## config.mk

```make
export PLATFORM = ihp-sg13g2
export DESIGN_NAME = social_battery_manager
export DESIGN_NICKNAME = d
export VERILOG_FILES = /design/src/rtl/social_battery_manager.sv
export SDC_FILE = /design/constraint.sdc
export NUM_CORES = 1
export LEC_CHECK = 0
export BUFFER_PORTS_ARGS = -buffer_cell sg13g2_buf_2
export CAP_MARGIN = 20
export CORE_UTILIZATION = 40
export DETAILED_ROUTE_END_ITERATION = 10
export REMOVE_ABC_BUFFERS = 1
export SYNTH_ARGS = -nofsm -noshare
export SYNTH_HDL_FRONTEND = slang
export SYNTH_SLANG_ARGS = --single-unit
```

## constraint.sdc

```tcl
create_clock -name clk -period 1.65 [get_ports clk]
set_clock_uncertainty 0.1 [all_clocks]
set_input_delay 0.0825 -clock clk [delete_from_list [all_inputs] [get_ports clk]]
set_output_delay 0.0825 -clock clk [all_outputs]
set_load 0.005 [all_outputs]
```

## src/rtl/social_battery_manager.sv

```systemverilog
// Debounces the mood code and drains or recharges a saturating social battery.
// It requests an exit when the battery is empty, then runs a forced recovery.
// Define BATTERY_STATS_EN to add the drain_count port, which counts DRAINED entries.
module social_battery_manager #(
    parameter int unsigned BATT_W     = 8,
    parameter int unsigned BATT_MAX   = 200,
    parameter int unsigned LOW_TH     = 64,
    parameter int unsigned HOLD       = 3,
    parameter int unsigned RECHARGE   = 1,
    parameter int unsigned DRAIN_MILD = 1,
    parameter int unsigned DRAIN_ANX  = 2,
    parameter int unsigned DRAIN_OVR  = 4
) (
    input  logic              clk,
    input  logic              reset,
    input  logic              mood_valid,
    input  logic [1:0]        mood,
    input  logic              exit_ack,
    output logic [BATT_W-1:0] battery,
    output logic [1:0]        state,
    output logic              low_warn,
    output logic              exit_req
`ifdef BATTERY_STATS_EN
    ,
    output logic [15:0]       drain_count
`endif
);
    typedef enum logic [1:0] {
        NORMAL  = 2'b00,
        LOW     = 2'b01,
        DRAINED = 2'b10,
        RECOVER = 2'b11
    } state_t;

    localparam int CW = $clog2(HOLD + 1);
    localparam int SW = BATT_W + 4;
    localparam logic [SW-1:0]     MAX_E  = SW'(BATT_MAX);
    localparam logic [BATT_W-1:0] MAX_B  = BATT_W'(BATT_MAX);
    localparam logic [BATT_W-1:0] LOW_B  = BATT_W'(LOW_TH);
    localparam logic [CW-1:0]     HOLD_C = CW'(HOLD);

    state_t            st_q, st_d;
    logic [1:0]        cand_q, eff_q;
    logic [CW-1:0]     cnt_q, cnt_d;
    logic [SW-1:0]     step, up, batt_ext;
    logic [BATT_W-1:0] batt_d;
    logic              sample, charge;

    // The filter and battery are frozen while DRAINED.
    assign sample = mood_valid && (st_q != DRAINED);

    always_comb begin
        cnt_d = CW'(1);
        if (mood == cand_q)
            cnt_d = (cnt_q >= HOLD_C) ? HOLD_C : cnt_q + CW'(1);
    end

    always_comb begin
        batt_ext = SW'(battery);
        charge   = (st_q == RECOVER) || (eff_q == 2'b00);
        step     = SW'(RECHARGE);
        if (st_q == RECOVER)
            step = SW'(2 * RECHARGE);
        else begin
            case (eff_q)
                2'b00:   step = SW'(RECHARGE);
                2'b01:   step = SW'(DRAIN_MILD);
                2'b10:   step = SW'(DRAIN_ANX);
                default: step = SW'(DRAIN_OVR);
            endcase
        end
        up     = batt_ext + step;
        batt_d = battery;
        if (sample) begin
            if (charge)
                batt_d = (up > MAX_E) ? MAX_B : up[BATT_W-1:0];
            else
                batt_d = (batt_ext < step) ? '0 : battery - step[BATT_W-1:0];
        end
    end

    // The FSM looks at the registered battery, so it lags the battery by one cycle.
    always_comb begin
        st_d = st_q;
        case (st_q)
            NORMAL:  if (battery == '0) st_d = DRAINED;
                     else if (battery < LOW_B) st_d = LOW;
            LOW:     if (battery == '0) st_d = DRAINED;
                     else if (battery >= LOW_B) st_d = NORMAL;
            DRAINED: if (exit_ack && exit_req) st_d = RECOVER;
            RECOVER: if (battery >= LOW_B) st_d = NORMAL;
            default: st_d = NORMAL;
        endcase
    end

    always_ff @(posedge clk or negedge reset) begin
        if (!reset) begin
            battery  <= MAX_B;
            st_q     <= NORMAL;
            exit_req <= 1'b0;
            eff_q    <= 2'b00;
            cand_q   <= 2'b00;
            cnt_q    <= '0;
        end else begin
            battery  <= batt_d;
            st_q     <= st_d;
            exit_req <= (st_d == DRAINED);
            if (sample) begin
                cand_q <= mood;
                cnt_q  <= cnt_d;
                if (cnt_d == HOLD_C) eff_q <= mood;
            end
        end
    end

`ifdef BATTERY_STATS_EN
    always_ff @(posedge clk or negedge reset) begin
        if (!reset)
            drain_count <= '0;
        else if (st_d == DRAINED && st_q != DRAINED && drain_count != 16'hFFFF)
            drain_count <= drain_count + 16'd1;
    end
`endif

    assign state    = st_q;
    assign low_warn = (st_q == LOW) || (st_q == DRAINED);
endmodule

```

==> results of run 1 <==
==> state kept, by name, summed over array words and instances (netlist names) <==
| name | flops |
|---|---|
| battery | 8 |
| exit_req | 1 |
| state | 2 |
| cnt_q | 2 |
| cand_q | 2 |
| eff_q | 2 |
==> stage by stage <==
step / hold slack [ps] / area (um^2) / worst slack, ps / utilization (%) / total power [mW]
3_3_place_gp: 183 / 2530 / 267 / 43.2 / 1.94
3_5_place_dp: 186 / 2530 / 218 / 43.2 / 1.96
5_1_grt: 18.9 / 2680 / 7.01 / 45.9 / 2.39
4_1_cts: 23.3 / 2680 / 199 / 45.9 / 2.20
6_report: 26.6 / 2680 / 186 / 45.9 / 2.20
2_1_floorplan: 79.5 / 2260 / 361 / - / 1.58
==> area by class of cell <==
| type | count | area [um^2] |
|---|---|---|
| inverters | 8 | 45.4 |
| repair buffers | 36 | 330 |
| fillers | 366 | 3160 |
| multi-input cells | 140 | 1380 |
| clock buffers | 5 | 72.6 |
| flip-flops and latches | 17 | 833 |
| clock inverters | 3 | 16.3 |
==> worst register-to-register path: cells and delay by family (launching register included) <==
kind / cells / stage delay (ps)
AOI/OAI and AO/OA: 4 / 550
and+or+nand+nor: 2 / 410
DFF: 1 / 270
==> metal layers <==
metal	part of all wire, %	vias up
Metal5	0.70	-
Metal4	7.9	5
Metal3	43	75
Metal2	49	644
Metal1	-	712
==> worst max path at each step <==
stage	depth (start not counted)	to	slack, ps
global placement	5	battery[2]	270
finish	6	battery[3]	190
global route	6	battery[3]	7
CTS	6	battery[3]	200
floorplan	6	battery[3]	360
detailed placement	6	battery[3]	220
==> kinds of logic after synthesis <==
group                  after synthesis  synth area share, %
multiplexers                         5                 3.83
AND/OR/NAND/NOR                     78                 29.2
flip-flops                          17                 34.5
buffers and inverters               18                 8.20
AO/OA/AOI/OAI                       54                 22.5
XOR/XNOR                             3                 1.80
==> power by group <==
part | total (mW) | switching [mW] | internal [mW]
Clock | 0.220 | 0.103 | 0.117
Sequential | 0.938 | 0.153 | 0.785
Combinational | 1.04 | 0.608 | 0.431
==> placed cells by master, fill, tap and decap left out, drive strengths merged, types with 6 or more instances in the layout <==
cell	instances
nand2	15
a22oi	6
nor3	8
inv	11
o21ai	20
nand2b	8
nor2	17
buf	37
dfrbpq	17
nand4	6
a21oi	19
==> what timing repair did <==
item,in CTS,in global routing
hold buffers,4,0
gates resized for setup,0,0
endpoints found under the hold margin,4,0
==> qor.tcl, run 1 <==
set qor(wirelength_mm) 5.16
set qor(cp_data_required_time_ps) 1610
set qor(chipWidth_um) 113
set qor(cells_after_synth) 175
set qor(timing.fmax_ghz) 0.683
set qor(finalNonFillerCells) 209
set qor(cp_num_buf_inv) 0
set qor(fp.dieH_um) 113
set qor(rr_startpoint) {state[0]}
set qor(peakVddDrop_mv) 5.55
set qor(total_track_usage_pct) 6.03
set qor(effective_utilization_at_floorplan_pct) 41.3
set qor(finalMaxSlewViolations) 0
set qor(hpwl_mm) 3.99
set qor(core_area_mm2) 0.00584
set qor(setup_violations) 0
set qor(drtPass1Iterations) 4
set qor(clock_latency_ps) 190
set qor(metal2Wirelength_mm) 2.50
set qor(max_h_tree_level) 2
set qor(initial_antenna_violation_count) 0
set qor(dp.cells) 197
set qor(rr_endpoint) {battery[3]}
set qor(reg2reg_slack_ps) 190
set qor(clkTransAtPathRegs_ps) 40
set qor(timing.critical_path.cells) {a21oi_1 > a21o_1 > nor4_1 > a21oi_1 > nor4_1 > a221oi_1}
set qor(io_buffers) 17
set qor(worstSetupStartpointType) {register}
set qor(route.metal4.wl_um) 405
set qor(setup_total_negative_slack_ps) 0
set qor(startpoint) {state[0]}
set qor(grt_start_max_net_pins) 9
set qor(syn_to_final_growth_pct) 11.1
set qor(drv_fanout) 0
set qor(cts_inserted_buffers) 5
set qor(max_slew_margin_pct) 88.2
set qor(worstMarginPinSlew_ps) 297
set qor(gr-usage-metal2_pct) 16.1
set qor(placement_rows) 20
set qor(synth.distinct_cells) 31
set qor(via_count_normalized_by_instance_count) 6.87
set qor(globalRoute.totalOverflow) 0
set qor(postCtsSetupRepairBufs) 0
set qor(final.min_clock_period_ps) 1460
set qor(detail_route.wl_per_cell_um) 24.7
set qor(arrival_ps) 1420
set qor(worst-path-max-fanout) 8
set qor(wire_length_of_the_first_global_routing_pass_mm) 8.58
set qor(synth_top_cell_by_area) {dfrbpq_1}
set qor(drive_gt1_share_pct) 12.4
set qor(clk_root_buffer_cell) {buf_4}
set qor(route.vias.total) 1436
set qor(number_of_global_route_vias_before_repair) 1393
set qor(post-synth-top-count-cell) {o21ai_1}
set qor(dominantRegCellSynth) {dfrbpq_1}
set qor(boundaryPins) 18
set qor(globalRoutemetal4Util_pct) 0.0382
set qor(antenna_cells_inserted) 0
set qor(share_of_synthesized_area_occupied_by_flip_flops_and_latches_pct) 34.5
set qor(critical_path_class) {register to register}
set qor(detail-route-antenna-nets) 0
set qor(period_share_pct) 88.8
set qor(pd_cells_mw_per_mm2) 820
set qor(drtIter0Drc) 140
set qor(post_synth.cell_area_avg_um2) 13.8
set qor(unrepaired_setup_endpoints_after_global_routing) {false}
set qor(status) {finished, final reports clean}
set qor(globalRoutemetal3Util_pct) 8.92
set qor(die_area_mm2) 0.0127
set qor(worst_hold_path_type) {input pin to async pin}
set qor(remaining_drc_errors) 0
set qor(yosysWarnings) 1
set qor(numClockSinks) 17
set qor(timing.max_cap.violations) 0
set qor(nNetsFinal) 214
set qor(metal3WireLength_mm) 2.21
set qor(largest_buffer_count_on_any_clock_path) 2
set qor(power_leakage_nw) 209
set qor(netlist_area_mm2) 0.00241
set qor(grt-busiest-layer) {Metal2}
set qor(area_share_of_the_largest_cell_type_after_synthesis_pct) 34.5
set qor(post_synth_main_area_contributors) {dfrbpq_1 (35%), o21ai_1 (7.5%), a21oi_1 (7.1%)}
set qor(timing.critical_path.slowest_stage_cell) {dfrbpq_1}
set qor(critical_path.max_stage_delay_ps) 270
set qor(commonest_cells_post_synth) {o21ai_1 (20), a21oi_1 (19), dfrbpq_1 (17), nor2_1 (17), nand2_1 (15)}
set qor(replace_congestion) 0.497
set qor(tritoncts) {built}
set qor(r2r_cells) 6
set qor(critPathTopFamily) {compound AO/OA/AOI/OAI gates}
set qor(synth-seq-cells) 17
set qor(well_tap_count) 0
set qor(critPathCaptureType) {register}
set qor(finalHoldViolCount) 0
Note: power is estimated with default switching activity, not from simulation.
==> run 2, diff against run 1 <==
--- a/config.mk
+++ b/config.mk
@@ -7,8 +7,10 @@
 export LEC_CHECK = 0
 export BUFFER_PORTS_ARGS = -buffer_cell sg13g2_buf_2
 export CAP_MARGIN = 20
-export CORE_UTILIZATION = 40
+export CORE_UTILIZATION = 47
 export DETAILED_ROUTE_END_ITERATION = 10
+export GPL_TIMING_DRIVEN = 0
+export PLACE_DENSITY = 0.67
 export REMOVE_ABC_BUFFERS = 1
 export SYNTH_ARGS = -nofsm -noshare
 export SYNTH_HDL_FRONTEND = slang
==> qor.tcl, run 2 (synthesized netlist as in run 1, its figures left out) <==
set qor(placement.cell_area_mm2) 0.00253
set qor(critPathCaptureType) {register}
set qor(well_tap_count) 0
set qor(cp_data_required_time_ps) 1620
set qor(layout.filler_cells) 297
set qor(finalMaxSlewViolations) 0
set qor(core_area_mm2) 0.00483
set qor(rr_startpoint) {state[1]}
set qor(number_of_global_route_vias_before_repair) 1440
set qor(power_leakage_nw) 142
set qor(via_count_normalized_by_instance_count) 6.82
set qor(final.min_clock_period_ps) 1550
set qor(pd_cells_mw_per_mm2) 835
set qor(rr_endpoint) {battery[7]}
set qor(worstSetupStartpointType) {register}
set qor(die_area_mm2) 0.0114
set qor(globalRoutemetal3Util_pct) 11.4
set qor(route.vias.total) 1432
set qor(unrepaired_setup_endpoints_after_global_routing) {false}
set qor(tritoncts) {built}
set qor(grt-busiest-layer) {Metal2}
set qor(globalRoute.totalOverflow) 0
set qor(capture_endpoint_of_the_worst_hold_path) {cand_q[0]}
set qor(design_area_mm2) 0.00271
set qor(clkTransAtPathRegs_ps) 40
set qor(wire_length_of_the_first_global_routing_pass_mm) 8.64
set qor(whs_path_depth) 2
set qor(largest_buffer_count_on_any_clock_path) 2
set qor(boundaryPins) 18
set qor(drive_gt1_share_pct) 15.2
set qor(worst-path-max-fanout) 8
set qor(gr-usage-metal2_pct) 16.7
set qor(metal2Wirelength_mm) 2.65
set qor(fp.dieH_um) 107
set qor(regMostFlops) {battery}
set qor(numClockSinks) 17
set qor(grt_start_max_net_pins) 9
set qor(io_buffers) 17
set qor(finalPower_mw) 2.26
set qor(finalHoldViolCount) 0
set qor(timing.fmax_ghz) 0.646
set qor(effective_utilization_at_floorplan_pct) 49.9
set qor(worstMarginPinSlew_ps) 312
set qor(drtPass1Iterations) 4
set qor(r2r_cells) 7
set qor(metal3WireLength_mm) 2.51
set qor(most_common_cell_after_layout_fill_and_taps_aside) {o21ai_1}
set qor(nNetsFinal) 215
set qor(placement_rows) 18
set qor(critical_path_class) {register to register}
set qor(clk_root_buffer_cell) {buf_4}
set qor(detail_route.wl_per_cell_um) 25.5
set qor(clock_latency_ps) 190
set qor(ff_latch_area_um2) 833
set qor(worstHoldStart) {mood[0]}
set qor(worst_hold_path_type) {input pin to register}
set qor(antenna_cells_inserted) 0
set qor(replace_congestion) 0.455
set qor(multi_input_area_mm2) 0.00141
set qor(wirelength_mm) 5.35
set qor(timing.max_cap.violations) 0
set qor(most-common-layout-cells) {o21ai_1 (20), nor2_1 (17), a21oi_1 (17), dfrbpq_1 (17), buf_2 (17)}
set qor(reg2reg_slack_ps) 100
set qor(syn_to_final_growth_pct) 12.1
set qor(status) {finished, final reports clean}
set qor(initial_antenna_violation_count) 0
set qor(peakVddDrop_mv) 10.7
set qor(pre_cts_ws_ps) -22.8
set qor(route.metal4.wl_um) 195
set qor(arrival_ps) 1520
set qor(drtIter0Drc) 105
set qor(largest_reg_flops) 8
set qor(setup_total_negative_slack_ps) 0
set qor(hpwl_mm) 4.04
set qor(drv_fanout) 0
set qor(period_share_pct) 93.8
set qor(detail-route-antenna-nets) 0
set qor(setup_violations) 0
set qor(remaining_drc_errors) 0
set qor(worst_slack_ps) 102
set qor(max_slew_margin_pct) 87.6
set qor(total_track_usage_pct) 6.87
set qor(chipWidth_um) 107
set qor(globalRoutemetal4Util_pct) 0
set qor(cts_inserted_buffers) 5
set qor(max_h_tree_level) 2
==> run 2: changes by cell type in the layout (fill, tap and decap cells not counted), moves of 2 or more <==
| cell | change |
|---|---|
| dlygate4sd3_1 | -2 |
| buf_1 | +2 |
| a21oi_1 | -2 |
| buf_4 | +2 |
| a21oi_2 | +2 |
==> run 2: per-layer routing <==
metal   part of all wire [%]  vias to the layer above
Metal3                    47                       51
Metal2                    49                      668
Metal5                     0                        -
Metal1                     -                      713
Metal4                   3.6                        0
==> run 2: repair_timing <==
action                                  4_1_cts  5_1_grt
gates resized for setup                       1        6
hold endpoints to repair                      2        0
pin swaps                                     0        1
hold buffers                                  2        0
endpoints found under the setup margin        1        8
setup buffers                                 0        3
==> run 2: per-stage QoR <==
stage / util (%) / cells / hold slack, ps
6_report: 56.0 / 210 / 3.38
2_1_floorplan: - / 165 / 79.5
5_1_grt: 56.0 / 210 / 0.176
3_3_place_gp: 50.0 / 182 / 178
3_5_place_dp: 52.4 / 198 / 184
4_1_cts: 55.1 / 208 / 1.36
==> run 2: worst max-delay path: stages (launching register included) <==
cell and delay [ps]:
dfrbpq_1 180, buf_1 180, a21oi_2 130, a21o_2 210, nor4_2 250, and2_1 160, and4_1 170, o21ai_1 60
==> run 2: worst max-delay path by stage <==
stage / startpoint / end / slack, ps
floorplan: battery[1] / battery[3] / 360
global placement: eff_q[1] / battery[1] / 120
detailed placement: eff_q[1] / battery[3] / -20
CTS: eff_q[1] / battery[7] / -8
global route: eff_q[1] / battery[7] / 30
finish: state[1] / battery[7] / 100
==> run 2: area by class of cell <==
type / instances / area share [%]
flip-flops and latches: 17 / 30.8
repair buffers: 37 / 12.3
multi-input cells: 140 / 52.0
clock buffers: 5 / 2.68
clock inverters: 3 / 0.604
inverters: 8 / 1.68
==> run 2: power breakdown <==
group          switching (mW)  internal, mW
sequential              0.117         0.784
clock                   0.103         0.117
combinational           0.677         0.461
==> run 3, diff against run 2 <==
--- a/config.mk
+++ b/config.mk
@@ -7,10 +7,9 @@
 export LEC_CHECK = 0
 export BUFFER_PORTS_ARGS = -buffer_cell sg13g2_buf_2
 export CAP_MARGIN = 20
-export CORE_UTILIZATION = 47
+export CORE_UTILIZATION = 45
 export DETAILED_ROUTE_END_ITERATION = 10
 export GPL_TIMING_DRIVEN = 0
-export PLACE_DENSITY = 0.67
 export REMOVE_ABC_BUFFERS = 1
 export SYNTH_ARGS = -nofsm -noshare
 export SYNTH_HDL_FRONTEND = slang
==> qor.tcl, run 3 (synthesized netlist as in run 1, its figures left out) <==
set qor(chipWidth_um) 108
set qor(route.metal4.wl_um) 404
set qor(regMostFlops) {battery}
set qor(finalNonFillerCells) 211
set qor(hpwl_mm) 4.15
set qor(setup_violations) 0
set qor(most-common-layout-cells) {o21ai_1 (20), a21oi_1 (18), nor2_1 (17), dfrbpq_1 (17), buf_2 (17)}
set qor(tritoncts) {built}
set qor(total_track_usage_pct) 6.69
set qor(swShare_pct) 39.4
set qor(internal_power_mw) 1.37
set qor(numClockSinks) 17
set qor(well_tap_count) 0
set qor(wire_length_of_the_first_global_routing_pass_mm) 8.87
set qor(dp.cells) 199
set qor(remaining_drc_errors) 0
set qor(post-route-util_pct) 52.1
set qor(route.vias.total) 1488
set qor(boundaryPins) 18
set qor(detail-route-antenna-nets) 0
set qor(largest_reg_flops) 8
set qor(finalHoldViolCount) 0
set qor(final.min_clock_period_ps) 1540
set qor(share_clk_of_total_power_pct) 10.0
set qor(metal2Wirelength_mm) 2.50
set qor(via_count_normalized_by_instance_count) 7.05
set qor(ff_latch_area_um2) 833
set qor(timing.critical_path.slowest_stage_cell) {nor4_2}
set qor(metal3WireLength_mm) 2.48
set qor(worst-path-max-fanout) 8
set qor(clk_root_buffer_cell) {buf_4}
set qor(drtIter0Drc) 170
set qor(largest_buffer_count_on_any_clock_path) 2
set qor(placement_rows) 19
set qor(critical_path_class) {register to register}
set qor(r2r_cells) 8
set qor(worst_hold_path_type) {input pin to async pin}
set qor(core_area_mm2) 0.00524
set qor(critical_path.max_stage_delay_ps) 240
set qor(globalRoute.totalOverflow) 0
set qor(power_switching_mw) 0.888
set qor(cp_data_required_time_ps) 1620
set qor(grt_start_max_net_pins) 9
set qor(finalPower_mw) 2.25
set qor(drv_fanout) 0
set qor(timing.fmax_ghz) 0.650
set qor(nNetsFinal) 216
set qor(most_common_cell_after_layout_fill_and_taps_aside) {o21ai_1}
set qor(replace_congestion) 0.470
set qor(drive_gt1_share_pct) 15.2
set qor(multi_input_area_mm2) 0.00140
set qor(worstSetupStartpointType) {register}
set qor(max_slew_margin_pct) 88.6
set qor(io_buffers) 17
set qor(combinationalPowerShare_pct) 49.8
set qor(clock_latency_ps) 190
set qor(critPathCaptureType) {register}
set qor(detail_route.wl_per_cell_um) 25.5
set qor(wirelength_mm) 5.39
set qor(peakVddDrop_mv) 4.73
set qor(power_leakage_nw) 166
set qor(finalMaxSlewViolations) 0
set qor(syn_to_final_growth_pct) 13.2
set qor(arrival_ps) 1500
set qor(worst_path_most_repeated_cell) {buf_1}
set qor(unrepaired_setup_endpoints_after_global_routing) {false}
set qor(status) {finished, final reports clean}
set qor(clkTransAtPathRegs_ps) 50
set qor(number_of_global_route_vias_before_repair) 1440
set qor(design_area_mm2) 0.00273
set qor(effective_utilization_at_floorplan_pct) 46.1
set qor(worst_slack_ps) 111
set qor(cts_inserted_buffers) 5
set qor(drtPass1Iterations) 4
set qor(worstMarginPinSlew_ps) 286
set qor(pre_cts_ws_ps) -13.7
set qor(max_h_tree_level) 2
set qor(initial_antenna_violation_count) 0
set qor(layout.filler_cells) 332
set qor(placement.cell_area_mm2) 0.00254
set qor(timing.max_cap.violations) 0
set qor(antenna_cells_inserted) 0
set qor(period_share_pct) 93.3
set qor(fp.dieH_um) 108
set qor(die_area_mm2) 0.0117
set qor(pd_cells_mw_per_mm2) 825
set qor(timing.critical_path.cells) {buf_1 > a21oi_2 > a21o_2 > nor4_2 > buf_1 > nand4_1 > o21ai_1 > a221oi_1}
set qor(pwr-share-seq_pct) 40.2
## run 3: changes by cell type in the layout (fill, tap and decap cells not counted)
cell	change
a21oi_2	-1
buf_4	+1
a21oi_1	+1
buf_1	-2
dlygate4sd3_1	+2
## run 3: metal layers
layer   up-vias  part of all wire (%)  GRT usage [%]
Metal5        -                     0              0
Metal4        0                   7.5         0.0813
Metal3       87                    46           10.5
Metal2      685                    46           17.1
Metal1      716                     -              -
## run 3: worst paths after layout
kind	startpoint	slack (ps)	to
setup / recovery	state[1]	110	battery[6]
min in group clk	cnt_q[1]	200	cnt_q[1]
max in group asynchronous	reset	800	state[0]
hold reg to reg	cnt_q[1]	200	cnt_q[1]
hold / removal	reset	190	battery[3]
setup reg to reg	state[1]	110	battery[6]
## run 3: worst max-delay path, delay by kind of cell (launching register included)
| family | cells | cell delay, ps |
|---|---|---|
| compound gates | 4 | 480 |
| buf+inv | 2 | 300 |
| flops | 1 | 190 |
| simple gates | 2 | 350 |
## run 3: through the flow
step / TNS [ps] / hold WS (ps)
after floorplan: 0 / 79.5
after global placement: 0 / 180
after detailed placement: -20.4 / 191
after CTS: 0 / 3.79
after global routing: 0 / 208
final: 0 / 187
## run 3: area by class of cell
cell class / instances / share of cell area (%)
timing repair buffer: 38 / 13.3
multi-input combinational: 140 / 51.3
sequential: 17 / 30.5
clock buffer: 5 / 2.66
clock inverter: 3 / 0.598
inverter: 8 / 1.66
## run 3: power groups by stage
stage               Clock [mW]  Sequential (mW)  Combinational (mW)
finish                   0.226            0.906                1.12
global route             0.246            0.928                1.25
CTS                      0.230            0.879                1.10
detailed placement           0            0.884                1.08
global placement             0            0.994               0.877
floorplan                    0            0.943               0.641
## run 3: timing repair
item | in CTS | in global routing
pin swaps | 0 | 1
hold buffers | 3 | 1
setup endpoints to repair | 2 | 8
hold endpoints to repair | 3 | 1
gates resized for setup | 1 | 7
setup buffers | 0 | 2
